### src/rtl/ks_data_path_gen.sv
// K&S processor data path, parametrised in data width, register count and memory depth.
// Holds IR, PC, register file, ALU flags and the memory address mux; control comes from outside.

package k_and_s_pkg;
  typedef enum logic [4:0] {
    I_NOP, I_LOAD, I_STORE, I_MOVE,
    I_ADD, I_SUB, I_AND, I_OR, I_XOR, I_SHL, I_SHR,
    I_BRANCH, I_BZERO, I_BNEG, I_BOV, I_BNOV, I_BNNEG, I_BNZERO,
    I_HALT
  } decoded_instruction_type;
endpackage

module ks_data_path_gen
  import k_and_s_pkg::*;
#(
  parameter int DATA_W   = 16,
  parameter int NUM_REGS = 4,
  parameter int ADDR_W   = 5
) (
  input  logic                    clk,
  input  logic                    rst_n,
  input  logic                    branch,
  input  logic                    pc_enable,
  input  logic                    ir_enable,
  input  logic                    addr_sel,
  input  logic                    c_sel,
  input  logic                    write_reg_enable,
  input  logic                    flags_reg_enable,
  input  logic [2:0]              operation,
  output decoded_instruction_type decoded_instruction,
  output logic                    zero_op,
  output logic                    neg_op,
  output logic                    unsigned_overflow,
  output logic                    signed_overflow,
  output logic [ADDR_W-1:0]       ram_addr,
  output logic [DATA_W-1:0]       data_out,
  input  logic [DATA_W-1:0]       data_in
);

  localparam int RSEL_W = $clog2(NUM_REGS);

  logic [DATA_W-1:0] ir;
  logic [ADDR_W-1:0] pc;
  logic [DATA_W-1:0] regs [NUM_REGS];

  logic [7:0]        opcode;
  logic [ADDR_W-1:0] mem_addr;
  logic [RSEL_W-1:0] a_idx, b_idx, c_idx;
  logic [DATA_W-1:0] bus_a, bus_b;
  logic [DATA_W-1:0] alu_out;
  logic              alu_uovf, alu_sovf;
  logic [DATA_W:0]   sum_ext, diff_ext;
  decoded_instruction_type dec;

  // Not every IR bit belongs to a field for every parameter set.
  logic ir_unused;
  assign ir_unused = ^ir;

  assign opcode   = ir[DATA_W-1 -: 8];
  assign mem_addr = ir[ADDR_W-1:0];

  always_comb begin
    dec = I_NOP;
    case (opcode)
      8'h81:   dec = I_LOAD;
      8'h82:   dec = I_STORE;
      8'h91:   dec = I_MOVE;
      8'hA1:   dec = I_ADD;
      8'hA2:   dec = I_SUB;
      8'hA3:   dec = I_AND;
      8'hA4:   dec = I_OR;
      8'hA5:   dec = I_XOR;
      8'hA6:   dec = I_SHL;
      8'hA7:   dec = I_SHR;
      8'h01:   dec = I_BRANCH;
      8'h02:   dec = I_BZERO;
      8'h03:   dec = I_BNEG;
      8'h05:   dec = I_BOV;
      8'h06:   dec = I_BNOV;
      8'h0A:   dec = I_BNNEG;
      8'h0B:   dec = I_BNZERO;
      8'hFF:   dec = I_HALT;
      default: dec = I_NOP;
    endcase
  end

  assign decoded_instruction = dec;

  // Register selects depend on the instruction format; unused selects read/write R0.
  always_comb begin
    a_idx = '0;
    b_idx = '0;
    c_idx = '0;
    case (dec)
      I_LOAD:  c_idx = ir[ADDR_W +: RSEL_W];
      I_STORE: a_idx = ir[ADDR_W +: RSEL_W];
      I_MOVE: begin
        c_idx = ir[RSEL_W +: RSEL_W];
        a_idx = ir[0 +: RSEL_W];
        b_idx = ir[0 +: RSEL_W];
      end
      I_ADD, I_SUB, I_AND, I_OR, I_XOR, I_SHL, I_SHR: begin
        a_idx = ir[0 +: RSEL_W];
        b_idx = ir[RSEL_W +: RSEL_W];
        c_idx = ir[2*RSEL_W +: RSEL_W];
      end
      default: ;
    endcase
  end

  assign bus_a    = regs[a_idx];
  assign bus_b    = regs[b_idx];
  assign data_out = bus_a;
  assign ram_addr = addr_sel ? pc : mem_addr;

  assign sum_ext  = {1'b0, bus_a} + {1'b0, bus_b};
  assign diff_ext = {1'b0, bus_a} - {1'b0, bus_b};

  always_comb begin
    alu_out  = bus_a;
    alu_uovf = 1'b0;
    alu_sovf = 1'b0;
    case (operation)
      3'b000: alu_out = bus_a | bus_b;
      3'b001: begin
        alu_out  = sum_ext[DATA_W-1:0];
        alu_uovf = sum_ext[DATA_W];
        // carry into the MSB recovered from the sum bit, compared with carry out
        alu_sovf = (sum_ext[DATA_W-1] ^ bus_a[DATA_W-1] ^ bus_b[DATA_W-1]) ^ sum_ext[DATA_W];
      end
      3'b010: begin
        alu_out  = diff_ext[DATA_W-1:0];
        alu_uovf = diff_ext[DATA_W];
        alu_sovf = (bus_a[DATA_W-1] != bus_b[DATA_W-1]) &&
                   (diff_ext[DATA_W-1] != bus_a[DATA_W-1]);
      end
      3'b011: alu_out = bus_a & bus_b;
      3'b100: alu_out = bus_a ^ bus_b;
      3'b101: begin
        alu_out  = {bus_a[DATA_W-2:0], 1'b0};
        alu_uovf = bus_a[DATA_W-1];
      end
      3'b110: begin
        alu_out  = {1'b0, bus_a[DATA_W-1:1]};
        alu_uovf = bus_a[0];
      end
      default: alu_out = bus_a;
    endcase
  end

  always_ff @(posedge clk or negedge rst_n) begin
    if (!rst_n) begin
      ir <= '0;
      pc <= '0;
    end else begin
      if (ir_enable) ir <= data_in;
      if (pc_enable) pc <= branch ? mem_addr : pc + 1'b1;
    end
  end

  always_ff @(posedge clk or negedge rst_n) begin
    if (!rst_n) begin
      for (int i = 0; i < NUM_REGS; i++) regs[i] <= '0;
    end else if (write_reg_enable) begin
      regs[c_idx] <= c_sel ? alu_out : data_in;
    end
  end

  always_ff @(posedge clk or negedge rst_n) begin
    if (!rst_n) begin
      zero_op           <= 1'b0;
      neg_op            <= 1'b0;
      unsigned_overflow <= 1'b0;
      signed_overflow   <= 1'b0;
    end else if (flags_reg_enable) begin
      zero_op           <= (alu_out == '0);
      neg_op            <= alu_out[DATA_W-1];
      unsigned_overflow <= alu_uovf;
      signed_overflow   <= alu_sovf;
    end
  end

endmodule

### config.mk
export PLATFORM = asap7
export DESIGN_NAME = ks_data_path_gen
export DESIGN_NICKNAME = d
export VERILOG_FILES = /design/src/rtl/ks_data_path_gen.sv
export SDC_FILE = /design/constraint.sdc
export NUM_CORES = 1
export LEC_CHECK = 0
export ABC_AREA = 1
export ABC_CLOCK_PERIOD_IN_PS = 475
export BUFFER_PORTS_ARGS = -buffer_cell BUFx2_ASAP7_75t_R
export CELL_PAD_IN_SITES_DETAIL_PLACEMENT = 2
export CELL_PAD_IN_SITES_GLOBAL_PLACEMENT = 2
export CORE_ASPECT_RATIO = 0.8
export CORE_UTILIZATION = 35
export CORNER = BC
export DETAILED_ROUTE_END_ITERATION = 10
export GPL_TIMING_DRIVEN = 1
export PLACE_DENSITY = 0.8
export SETUP_SLACK_MARGIN = 2.0
export SYNTH_ARGS = -nofsm -noshare
export SYNTH_HDL_FRONTEND = slang
export SYNTH_SLANG_ARGS = --single-unit
### constraint.sdc
# times in ps, capacitances in fF
create_clock -name clk -period 475 [get_ports clk]
set_clock_uncertainty 10 [all_clocks]
set_input_delay 47.5 -clock clk [delete_from_list [all_inputs] [get_ports clk]]
set_output_delay 47.5 -clock clk [all_outputs]
set_load 2 [all_outputs]
# [Word-level counts from Yosys, hierarchy flattened]
# Cells that the tools add are included.
[op_classes] addsub=3 order_cmp=4 n_eq_ne=36 muxes=19 bitwise_logic=9 reduce_logical=6
[ops] operator="case mux 16 bit (7 select lines)" n=1
[ops] operator="two-way mux 16 bit" n=6
[ops] operator="case mux 5 bit (18 select lines)" n=1
[ops] operator="== test 8 bit (second input constant)" n=11
[ops] operator="binary-select mux 16 bit (select 2 bit)" n=2
[ops] operator="bitwise mux 64 bit" n=1
[ops] operator="demux 16 bit (select 2 bit)" n=1
[ops] operator="== test 5 x 3 -> 1 bit (second input constant)" n=4
[ops] operator="adder 16 x 16 -> 17 bit" n=1
[ops] operator="subtractor 16 x 16 -> 17 bit" n=1
[ops] operator="AND 16 bit" n=1
[ops] operator="== test 8 x 2 -> 1 bit (second input constant)" n=2
[ops] operator="== test 8 x 3 -> 1 bit (second input constant)" n=2
[ops] operator="== test 8 x 4 -> 1 bit (second input constant)" n=2
[ops] operator="zero test 16 bit" n=1
[ops] operator="OR 16 bit" n=1
[ops] operator="XOR 16 bit" n=1
[ops] operator="== test 5 x 4 -> 1 bit (second input constant)" n=3
[ops] operator="== test 5 x 2 -> 1 bit (second input constant)" n=2
[ops] operator="two-way mux 5 bit" n=2
[ops] operator="== test 3 bit (second input constant)" n=3
[ops] operator=">= comparator 3 bit (second input constant)" n=3
[ops] operator="inverter 2 -> 3 bit" n=3
[ops] operator="== test 8 x 1 -> 1 bit (second input constant)" n=1
[ops] operator="15 further kinds" n=21
[totals] register_bits=89 input_bits=28 output_inout_bits=30 word_cells=87

# [Longest topological paths before layout]
# Gate-level depths: netlist (run 1).
[logic_depth] ltp_word=14 mapped_depth=26

# [Least setup slack after synthesis (run 1)]
# Ideal clock, no wire load.
[synth_path] path_type="reg2reg" start="register ir[10]" end="register regs[10] (netlist name)" setup_ps=15.2 arrival_ps=442.4 slack_ps=7.5 stages_incl_launch_ff=25 path_buffers=2 synth_period_minus_slack_ps=467.5 path_cell_list="DFFASRHQNx1 > NAND2x2 > INVx3 > NAND2x1 > NOR2x1 > NAND2x2 > INVx3 > NOR2x2 > BUFx6f > BUFx12f > NAND2x2 > AOI21x1 > NOR2x1 > FAx1 > INVx1 > AOI21x1 > OAI21x1 > OAI21x1 > NAND2x1 > NAND2x1 > XOR2x2 > AO21x1 > OAI21x1 > AO21x2 > AOI21x1"
[synth_between] elab_chain_cells=13 word_cells_on_any_way=56
[synth_lines] item="from (decl)" line="42" source="logic [DATA_W-1:0] ir;"
[synth_lines] item="from (signal assigned)" line="156" source="if (ir_enable) ir <= data_in;"
[synth_lines] item="== test 8 bit, or another cell as far along" line="64" source="case (opcode)"
[synth_lines] item="case mux 5 bit (18 select lines) (*)" line="64"
[synth_lines] item="== test 5 x 3 -> 1 bit, or another cell as far along" line="94" source="case (dec)"
[synth_lines] item="OR reduction 8 bit (no source line) or OR reduction 7 bit (tied branches)"
[synth_lines] item="case mux 2 bit (2 select lines)" line="94"
[synth_lines] item="inverter 2 -> 3 bit, on equally long branches" line="111, 112"
[synth_lines] item="binary-select mux 16 bit (select 2 bit), on equally long branches" line="111, 112"
[synth_lines] item="two-way mux 16 bit, on equally long branches (2 in a row)" line="111, 112"
[synth_lines] item="subtractor 16 x 16 -> 17 bit, or another cell as far along" line="117" source="assign diff_ext = {1'b0, bus_a} - {1'b0, bus_b};"
[synth_lines] item="case mux 16 bit (7 select lines)" line="123" source="case (operation)"
[synth_lines] item="two-way mux 16 bit" line="165" source="regs[c_idx] <= c_sel ? alu_out : data_in;"
[synth_lines] item="bitwise mux 64 bit (*)" line="165"
[synth_lines] item="to (signal, indexed assignment)" line="165"
[synth_lines] item="to (decl)" line="44" source="logic [DATA_W-1:0] regs [NUM_REGS];"
# Every way passes the cells marked *; elsewhere a longest branch is shown, timed or not. The select of a mux whose other input is x is not followed.
# A chain may end at the register's enable or synchronous reset.

# [Final worst setup path (run 1)]
[layout_path] start="register ir[11]" end="register zero_op"
[layout_between] elab_chain_cells=12 word_cells_on_any_way=47
[layout_lines] item="== test 8 bit, or another cell as far along" line="64"
[layout_lines] item="case mux 5 bit (18 select lines) (*)" line="64"
[layout_lines] item="== test 5 x 3 -> 1 bit, or another cell as far along" line="94"
[layout_lines] item="OR reduction 8 bit (no source line) or OR reduction 7 bit (tied branches)"
[layout_lines] item="case mux 2 bit (2 select lines)" line="94"
[layout_lines] item="inverter 2 -> 3 bit, on equally long branches" line="111, 112"
[layout_lines] item="binary-select mux 16 bit (select 2 bit), on equally long branches" line="111, 112"
[layout_lines] item="two-way mux 16 bit, on equally long branches (2 in a row)" line="111, 112"
[layout_lines] item="subtractor 16 x 16 -> 17 bit, or another cell as far along" line="117"
[layout_lines] item="case mux 16 bit (7 select lines) (*)" line="123"
[layout_lines] item="zero test 16 bit (*)" line="176" source="zero_op <= (alu_out == '0);"
[layout_lines] item="to (signal assigned)" line="176"
[layout_lines] item="to (decl)" line="31" source="output logic zero_op,"
# Marked as above.

==> impl_metrics.tcl, run 1 <==
set metrics [dict create \
    insertion_delay_ps 45 \
    grt_use_total_pct 10.8 \
    worstPathMaxFanout 12 \
    drc 0 \
    multiInputGateArea_sq_um 111 \
    setup_viol 0 \
    synth_cell_type_count 40 \
    synth-xor-area-share_pct 1.53 \
    final_cell_mix "NOR2x1 (261), INVx1 (182), NAND2x1 (154)" \
    setup_tns_ps 0 \
    end_kind "register" \
    syn_area_per_cell_sq_um 0.112 \
    critPathArrivalTime_ps 505 \
    die_w_microns 25.7 \
    route.antenna.remaining_nets 0 \
    postSynth.asyncResetShare_pct 100 \
    crit_top_cell "OAI21x1" \
    fillCellCount 2925 \
    ys_seq_elements 88 \
    critPathRequiredTime_ps 505 \
    clock-sinks 88 \
    critPathCapture "zero_op$_DFFE_PN0P_" \
    r2r_end "zero_op$_DFFE_PN0P_" \
    yosysWarningCount 1 \
    cap_viol_max_count 0 \
    synth_ff_type "DFFASRHQNx1" \
    placed_cells 1682 \
    num-nets-final 1695 \
    ioPinCount 58 \
    vdd_drop_max_mv 2.86 \
    crit_start "ir[11]$_DFFE_PN0P_" \
    tightest_slew_ps 270 \
    grt_pass1_wl_mm 7.14 \
    portBuffers 57 \
    synthAdderAreaFrac_pct 0.297 \
    max_stage_delay_ps 58 \
    synth_comb_area_leader "simple AND/OR/NAND/NOR gates" \
    startpoint_type "register" \
    syn2layout_area_growth_pct 17.3 \
    final_max_slew_viol_count 0 \
    die_area_sq_um 538 \
    layout-drive-gt1-share_pct 23.3 \
    regToRegStartpoint "ir[11]$_DFFE_PN0P_" \
    reg2regPathDepth 23 \
    globalRouteOverflowTotal 0 \
    slowest_stage "DFFASRHQNx1" \
    timing.final.crit_share_pct 99.9 \
    viasPerCell 7.56 \
    cts_buffers 9 \
    hp-class "in -> reg" \
    rsz0062_at_grt "yes" \
    initial_core_util_pct 35.7 \
    post_drt_wl_per_cell_microns 2.86 \
    synth_compound_area_share_pct 31.5 \
    hold_viol_final 0 \
    gp_congestion 0.615 \
    vias 13671 \
    synth_area_sq_um 157 \
    hold_depth 2 \
    max_slew_margin_pct 15.5 \
    crit_family "simple AND/OR/NAND/NOR gates" \
    rrSetupSlack_ps 0.5 \
    synth-simple-area-share_pct 36.5 \
    first_iter_violations 178 \
    syn_inst 1398 \
    cts_tree "built" \
    path_clk_slew_ps 17 \
    path_buf_inv 3 \
    chipHeight_microns 21.0 \
    p_leak_nw 110 \
    cts_buffer_depth 2 \
    critPathKind "reg -> reg" \
    dr.pass1.iters 4 \
    path_cells "NAND2x2 > INVx4 > NAND2x2 > AOI21x1 > OAI21x1 > BUFx6f > AOI21x1 > OAI21x1 > NAND2x1 > NOR2x1 > FAx1 > AND2x2 > INVx1 > OAI21x1 > NOR2x1 > NAND3x1 > NOR3x1 > NAND2x1 > NOR3x1 > NAND3x1 > NOR3x1 > NAND3x1 > OAI21x1" \
    grt_pass1_vias 12327 \
    htree_num_levels 3 \
    layout_min_cycle_time_ps 474 \
    diodes 0 \
    grt_max_degree 89 \
    synth-seq-area-share_pct 21.2 \
    final_common_cell "NOR2x1" \
    power_mw 1.71 \
    hpwlAfterDp_mm 3.83 \
    row_count 69 \
    powerDensity_mw_per_mm2 9260 \
    cts_root_buf "BUFx8" \
    fin_cells 1809 \
    cp_num_cells 23 \
    max_freq_mhz 2110 \
    core-area_sq_um 441 \
    ff_latch_area_sq_um 33.4 \
    wl_mm 5.17 \
    outcome "complete, no violations" \
]
-- timing repair --
action / CTS / global route
setup endpoints to repair: 27 / 42
gates cloned: 0 / 1
setup buffers: 14 / 96
hold buffers: 0 / 0
pin swaps: 9 / 51
gates resized for setup: 5 / 34
-- layer usage --
metal / share of wire (%) / track usage [%] / vias to the layer above / wire length, microns
M1: - / - / 4981 / -
M2: 39 / 25.8 / 7925 / 2040
M3: 52 / 22.7 / 681 / 2670
M4: 7.4 / 1.80 / 84 / 381
M5: 1.6 / 1.37 / 0 / 81
M6: 0 / 0 / 0 / 0
M7: 0 / 0 / - / 0
-- flip-flops by register name, indices dropped and copies added (netlist names) --
signal             cells
signed_overflow        1
pc                     5
unsigned_overflow      1
regs                  64
neg_op                 1
zero_op                1
ir                    15
-- Yosys cell counts, types with 2 or more instances --
| cell | n | area share [%] |
|---|---|---|
| AND2x2 | 39 | 2.2 |
| AND3x1 | 30 | 1.7 |
| AO21x1 | 101 | 5.6 |
| AO221x1 | 6 | 0.56 |
| AO22x1 | 8 | 0.67 |
| AO32x1 | 2 | 0.15 |
| AOI211x1 | 4 | 0.45 |
| AOI21x1 | 153 | 11 |
| AOI221x1 | 3 | 0.39 |
| AOI22x1 | 8 | 0.74 |
| BUFx2 | 32 | 1.5 |
| BUFx3 | 18 | 1.0 |
| BUFx4f | 3 | 0.22 |
| BUFx6f | 4 | 0.37 |
| DFFASRHQNx1 | 88 | 21 |
| INVx1 | 184 | 5.1 |
| INVx2 | 11 | 0.41 |
| INVx3 | 2 | 0.093 |
| MAJx2 | 2 | 0.17 |
| NAND2x1 | 164 | 9.1 |
| NAND2x2 | 18 | 1.7 |
| NAND3x1 | 30 | 3.1 |
| NOR2x1 | 267 | 15 |
| NOR2x2 | 10 | 0.93 |
| NOR3x1 | 20 | 2.0 |
| OA211x2 | 3 | 0.22 |
| OA21x2 | 17 | 1.1 |
| OAI21x1 | 133 | 9.9 |
| OAI22x1 | 3 | 0.28 |
| OR2x2 | 4 | 0.22 |
| OR4x1 | 9 | 0.58 |
| XNOR2x2 | 3 | 0.31 |
| XOR2x2 | 12 | 1.2 |
-- cells by family after synthesis --
kind of cell | count (synthesis)
buf+inv | 256
simple gates | 593
flops | 88
compound gates | 442
fa+ha+maj | 3
xor+xnor | 15
other cells | 1
-- cell type report --
cell class / instances / share of cell area, %
multi-input cells: 1053 / 60.2
inverters: 197 / 4.84
flip-flops and latches: 88 / 18.1
clock inverters: 5 / 0.237
repair buffers: 229 / 11.2
tie cells: 88 / 2.09
clock buffers: 11 / 1.11
well taps: 138 / 2.18
-- through the flow --
stage / hold WS, ps / instance area [sq um] / util, % / worst slack, ps
global route: 4.29 / 184 / 41.8 / -11.5
finish: 4.96 / 184 / 41.8 / 0.527
global placement: 29.9 / 170 / 38.6 / 2.14
CTS: 4.12 / 174 / 39.5 / 2.00
floorplan: 20.6 / 161 / - / 7.46
detailed placement: 30.2 / 170 / 38.6 / -5.44
-- worst min path at each step --
stage	from	to
floorplan	rst_n	ir[0]$_DFFE_PN0P_
global placement	signed_overflow$_DFFE_PN0P_	signed_overflow$_DFFE_PN0P_
detailed placement	signed_overflow$_DFFE_PN0P_	signed_overflow$_DFFE_PN0P_
CTS	data_in[12]	ir[12]$_DFFE_PN0P_
global route	data_in[11]	ir[11]$_DFFE_PN0P_
finish	data_in[11]	ir[11]$_DFFE_PN0P_
-- worst register-to-register path: stages (launching register included) --
cell and delay [ps]:
DFFASRHQNx1 58, NAND2x2 24, INVx4 13, NAND2x2 11, AOI21x1 23, OAI21x1 28
BUFx6f 23, AOI21x1 16, OAI21x1 16, NAND2x1 12, NOR2x1 17, FAx1 42
AND2x2 21, INVx1 8, OAI21x1 7, NOR2x1 17, NAND3x1 22, NOR3x1 18
NAND2x1 13, NOR3x1 14, NAND3x1 21, NOR3x1 14, NAND3x1 14, OAI21x1 9
-- report_power, final --
part | switching [mW] | internal [mW] | total (mW)
clock | 0.115 | 0.121 | 0.236
combinational | 0.701 | 0.433 | 1.13
sequential | 0.0478 | 0.288 | 0.336
No activity file was read; power rests on OpenSTA's default activity.
==> run 2, diff against run 1 <==
--- a/config.mk
+++ b/config.mk
@@ -16,6 +16,7 @@
 export DETAILED_ROUTE_END_ITERATION = 10
 export GPL_TIMING_DRIVEN = 1
 export PLACE_DENSITY = 0.8
+export RECOVER_POWER = 100
 export SETUP_SLACK_MARGIN = 2.0
 export SYNTH_ARGS = -nofsm -noshare
 export SYNTH_HDL_FRONTEND = slang
==> impl_metrics.tcl, run 2 (synthesized netlist as in run 1, its figures left out) <==
set metrics [dict create \
    power_mw 1.71 \
    setup_tns_ps 0 \
    gp_congestion 0.615 \
    initial_core_util_pct 35.7 \
    rsz0062_at_grt "yes" \
    worstPathMaxFanout 12 \
    timing.final.crit_share_pct 99.8 \
    route.antenna.remaining_nets 0 \
    clock-sinks 88 \
    holdWs_ps 4.96 \
    cts_tree "built" \
    rrSetupSlack_ps 1 \
    placed_cells 1682 \
    hp-class "in -> reg" \
    wl_m2_mm 2.04 \
    p_leak_nw 110 \
    cts_buffers 9 \
    final_cell_mix "NOR2x1 (261), INVx1 (182), NAND2x1 (154)" \
    crit_start "ir[11]$_DFFE_PN0P_" \
    vias 13672 \
    globalRouteOverflowTotal 0 \
    diodes 0 \
    grt_max_degree 89 \
    fin_area_sq_um 184 \
    dr.pass1.iters 4 \
    grt_use_total_pct 10.8 \
    grt_pass1_vias 12327 \
    cts_buffer_depth 2 \
    fin_cells 1809 \
    critPathCapture "zero_op$_DFFE_PN0P_" \
    core-area_sq_um 441 \
    die_area_sq_um 538 \
    hpwlAfterDp_mm 3.83 \
    htree_num_levels 3 \
    cap_viol_max_count 0 \
    regToRegStartpoint "ir[11]$_DFFE_PN0P_" \
    first_iter_violations 178 \
    max_freq_mhz 2110 \
    critPathRequiredTime_ps 505 \
    vdd_drop_max_mv 2.86 \
    worst_slack_ps 1.08 \
    tightest_slew_ps 399 \
    largest_register "regs" \
    layout-drive-gt1-share_pct 23.3 \
    num-nets-final 1695 \
    insertion_delay_ps 45 \
    top_regs "regs: 64 flops, ir: 15 flops, pc: 5 flops" \
    setup_viol 0 \
    syn2layout_area_growth_pct 17.2 \
    largest_reg_flops 64 \
    drc 0 \
    final_max_slew_viol_count 69 \
    post-place-ws_ps -5.44 \
    end_kind "register" \
    max_slew_margin_pct -24.7 \
    violations "slew limit" \
    portBuffers 57 \
    powerDensity_mw_per_mm2 9260 \
    startpoint_type "register" \
    m4_length_microns 381 \
    placed_cell_area_sq_um 170 \
    chipHeight_microns 21.0 \
    final_common_cell "NOR2x1" \
    hold_viol_final 0 \
    critPathKind "reg -> reg" \
    m3_length_mm 2.67 \
    grt_pass1_wl_mm 7.14 \
    outcome "finished, violations left" \
    viasPerCell 7.56 \
    row_count 69 \
    die_w_microns 25.7 \
    wl_mm 5.17 \
    path_clk_slew_ps 17 \
    cts_root_buf "BUFx8" \
    post-route-util_pct 41.8 \
    post_drt_wl_per_cell_microns 2.86 \
    critPathArrivalTime_ps 504 \
    layout_min_cycle_time_ps 474 \
    r2r_end "zero_op$_DFFE_PN0P_" \
    reg2regPathDepth 23 \
    ioPinCount 58 \
    top_layer "M5" \
]
[run 2: cell count changes in the layout (fill, tap and decap cells not counted)]
| cell | delta |
|---|---|
| BUFx2 | +7 |
| BUFx3 | -6 |
| BUFx6f | -1 |
[run 2: how the worst min path moves through the flow]
stage                                 from                          end  slack [ps]  cells past startpoint
2_1_floorplan                        rst_n            ir[0]$_DFFE_PN0P_          21                      0
3_3_place_gp   signed_overflow$_DFFE_PN0P_  signed_overflow$_DFFE_PN0P_          30                      1
3_5_place_dp   signed_overflow$_DFFE_PN0P_  signed_overflow$_DFFE_PN0P_          30                      1
4_1_cts                        data_in[12]           ir[12]$_DFFE_PN0P_           4                      2
5_1_grt                        data_in[11]           ir[11]$_DFFE_PN0P_           4                      2
6_report                       data_in[11]           ir[11]$_DFFE_PN0P_           5                      2
[run 2: where the power goes]
part	total, mW	internal, mW	switching (mW)
clock network	0.236	0.121	0.115
registers	0.336	0.288	0.0477
logic	1.13	0.432	0.701
total	1.71	0.841	0.864
[run 2: timing repair]
| action | CTS | global route |
|---|---|---|
| gates cloned | 0 | 1 |
| endpoints found under the setup margin | 27 | 42 |
| setup buffers | 14 | 96 |
| pin swaps | 9 | 51 |
| gates resized for setup | 5 | 34 |
| hold buffers | 0 | 0 |
[run 2: critical path, stage by stage (launching register included)]
cell	delay (ps)
DFFASRHQNx1	57
NAND2x2	23
INVx4	13
NAND2x2	11
AOI21x1	23
OAI21x1	27
BUFx6f	23
AOI21x1	13
OAI21x1	15
NAND2x1	12
NOR2x1	16
FAx1	42
AND2x2	21
INVx1	8
OAI21x1	7
NOR2x1	17
NAND3x1	21
NOR3x1	17
NAND2x1	12
NOR3x1	14
NAND3x1	21
NOR3x1	14
NAND3x1	14
OAI21x1	9
[run 2: final cells by class]
class | instances | area [sq um]
clock buffer | 11 | 2.04
clock inverter | 5 | 0.437
fill | 2928 | 257
inverter | 197 | 8.91
multi-input combinational | 1053 | 111
sequential | 88 | 33.4
tap | 138 | 4.02
tie | 88 | 3.85
timing repair buffer | 229 | 20.5
[run 2: layer usage]
metal | global-route usage [%] | vias up
M6 | 0 | 0
M5 | 1.37 | 0
M3 | 22.7 | 679
M4 | 1.80 | 84
M1 | - | 4981
M2 | 25.8 | 7928
M7 | 0 | -
==> run 3, diff against run 2 <==
--- a/config.mk
+++ b/config.mk
@@ -15,6 +15,7 @@
 export CORNER = BC
 export DETAILED_ROUTE_END_ITERATION = 10
 export GPL_TIMING_DRIVEN = 1
+export MAX_ROUTING_LAYER = M5
 export PLACE_DENSITY = 0.8
 export RECOVER_POWER = 100
 export SETUP_SLACK_MARGIN = 2.0
==> impl_metrics.tcl, run 3 (synthesized netlist as in run 1, its figures left out) <==
set metrics [dict create \
    outcome "complete, no violations" \
    top_regs "regs: 64 flops, ir: 15 flops, pc: 5 flops" \
    layout_min_cycle_time_ps 469 \
    end_kind "register" \
    worstPathMaxFanout 7 \
    cap_viol_max_count 0 \
    chipHeight_microns 21.0 \
    grt_pass1_wl_mm 7.30 \
    cts_root_buf "BUFx8" \
    vias 13723 \
    worst_slack_ps 6.12 \
    powerDensity_mw_per_mm2 9220 \
    num-nets-final 1704 \
    holdWs_ps 6.38 \
    die_w_microns 25.7 \
    syn2layout_area_growth_pct 18.1 \
    clock-sinks 88 \
    hold_buffers 0 \
    final_max_slew_viol_count 0 \
    cts_tree "built" \
    m3_length_mm 2.71 \
    cts_buffers 9 \
    path_clk_slew_ps 14 \
    vdd_drop_max_mv 2.03 \
    gp_congestion 0.669 \
    m4_length_microns 393 \
    wl_mm 5.30 \
    grt_max_degree 60 \
    wl_m2_mm 2.13 \
    insertion_delay_ps 46 \
    critPathKind "reg -> reg" \
    cts_buffer_depth 2 \
    initial_core_util_pct 35.7 \
    layout-drive-gt1-share_pct 24.3 \
    critPathRequiredTime_ps 494 \
    max_slew_margin_pct 16.2 \
    hp-class "in -> reg" \
    dr.pass1.iters 3 \
    diodes 0 \
    startpoint_type "register" \
    grt_pass1_vias 12347 \
    hpwlAfterDp_mm 3.89 \
    setup_viol 0 \
    critPathArrivalTime_ps 488 \
    first_iter_violations 210 \
    core-area_sq_um 441 \
    largest_reg_flops 64 \
    hold_viol_final 0 \
    ioPinCount 58 \
    tightest_slew_ps 268 \
    drc 0 \
    timing.final.crit_share_pct 98.7 \
    htree_num_levels 3 \
    max_freq_mhz 2130 \
    power_mw 1.71 \
    grt_use_total_pct 14.3 \
    post-place-ws_ps -8.84 \
    die_area_sq_um 538 \
    route.antenna.remaining_nets 0 \
    p_leak_nw 111 \
    final_common_cell "NOR2x1" \
    portBuffers 57 \
    row_count 69 \
    globalRouteOverflowTotal 0 \
    post_drt_wl_per_cell_microns 2.91 \
    viasPerCell 7.55 \
    final_cell_mix "NOR2x1 (260), INVx1 (180), AOI21x1 (153)" \
    largest_register "regs" \
]
run 3: report_power, final:
group | internal [mW] | switching (mW)
clock | 0.116 | 0.114
sequential | 0.288 | 0.0473
combinational | 0.440 | 0.705
total | 0.844 | 0.867
run 3: critical path: stages (launching register included):
cell and delay [ps]:
DFFASRHQNx1 54, INVx2 15, NOR2x2 14, INVx1 15
AOI21x1 23, BUFx3 22, OAI21x1 13, NAND2x2 17
BUFx3 21, AOI21x1 16, NOR2x1 16, NAND2x1 22
NAND2x2 16, BUFx3 18, NOR2x2 10, NAND2x1 9
OAI21x1 20, BUFx3 19, OAI21x1 7, OAI21x1 12
NOR2x1 15, AO21x2 30, NOR2x1 11, AO21x1 15
run 3: worst paths after layout:
kind | from | endpoint | slack [ps] | cells past startpoint
setup / recovery | ir[11]$_DFFE_PN0P_ | regs[7]$_DFFE_PN0P_ | 6 | 23
hold / removal | data_in[12] | ir[12]$_DFFE_PN0P_ | 6 | 2
setup reg to reg | ir[11]$_DFFE_PN0P_ | regs[7]$_DFFE_PN0P_ | 6 | 23
hold reg to reg | pc[2]$_DFFE_PN0P_ | pc[2]$_DFFE_PN0P_ | 31 | 1
max in group asynchronous | rst_n | regs[19]$_DFFE_PN0P_ | 277 | 2
min in group asynchronous | rst_n | regs[14]$_DFFE_PN0P_ | 20 | 1
run 3: cell type report:
class                   instances  area, sq um
clock inverters                 5        0.452
well taps                     138         4.02
clock buffers                  11         1.98
fillers                      2900          255
multi-input cells            1053          111
inverters                     197         8.94
repair buffers                238         21.8
tie cells                      88         3.85
flip-flops and latches         88         33.4
run 3: per-stage QoR:
| step | instances | cell area [sq um] | TNS [ps] | utilization, % |
|---|---|---|---|---|
| floorplan | 1485 | 161 | 0 | - |
| global placement | 1681 | 170 | -1.57 | 38.6 |
| detailed placement | 1681 | 170 | -86.1 | 38.6 |
| CTS | 1720 | 175 | 0 | 39.7 |
| global route | 1818 | 186 | -71.1 | 42.1 |
| finish | 1818 | 186 | 0 | 42.1 |
run 3: timing repair:
action / CTS / global route
pin swaps: 5 / 63
setup buffers: 23 / 97
endpoints found under the setup margin: 35 / 46
cloned: 0 / 1
resized for setup: 2 / 48
run 3: metal layers:
layer	up-vias	share of wire, %	track usage [%]
M7	-	0	-
M1	5000	-	-
M4	67	7.4	1.55
M3	681	51	23.4
M5	0	1.2	1.14
M6	0	0	-
M2	7975	40	26.7
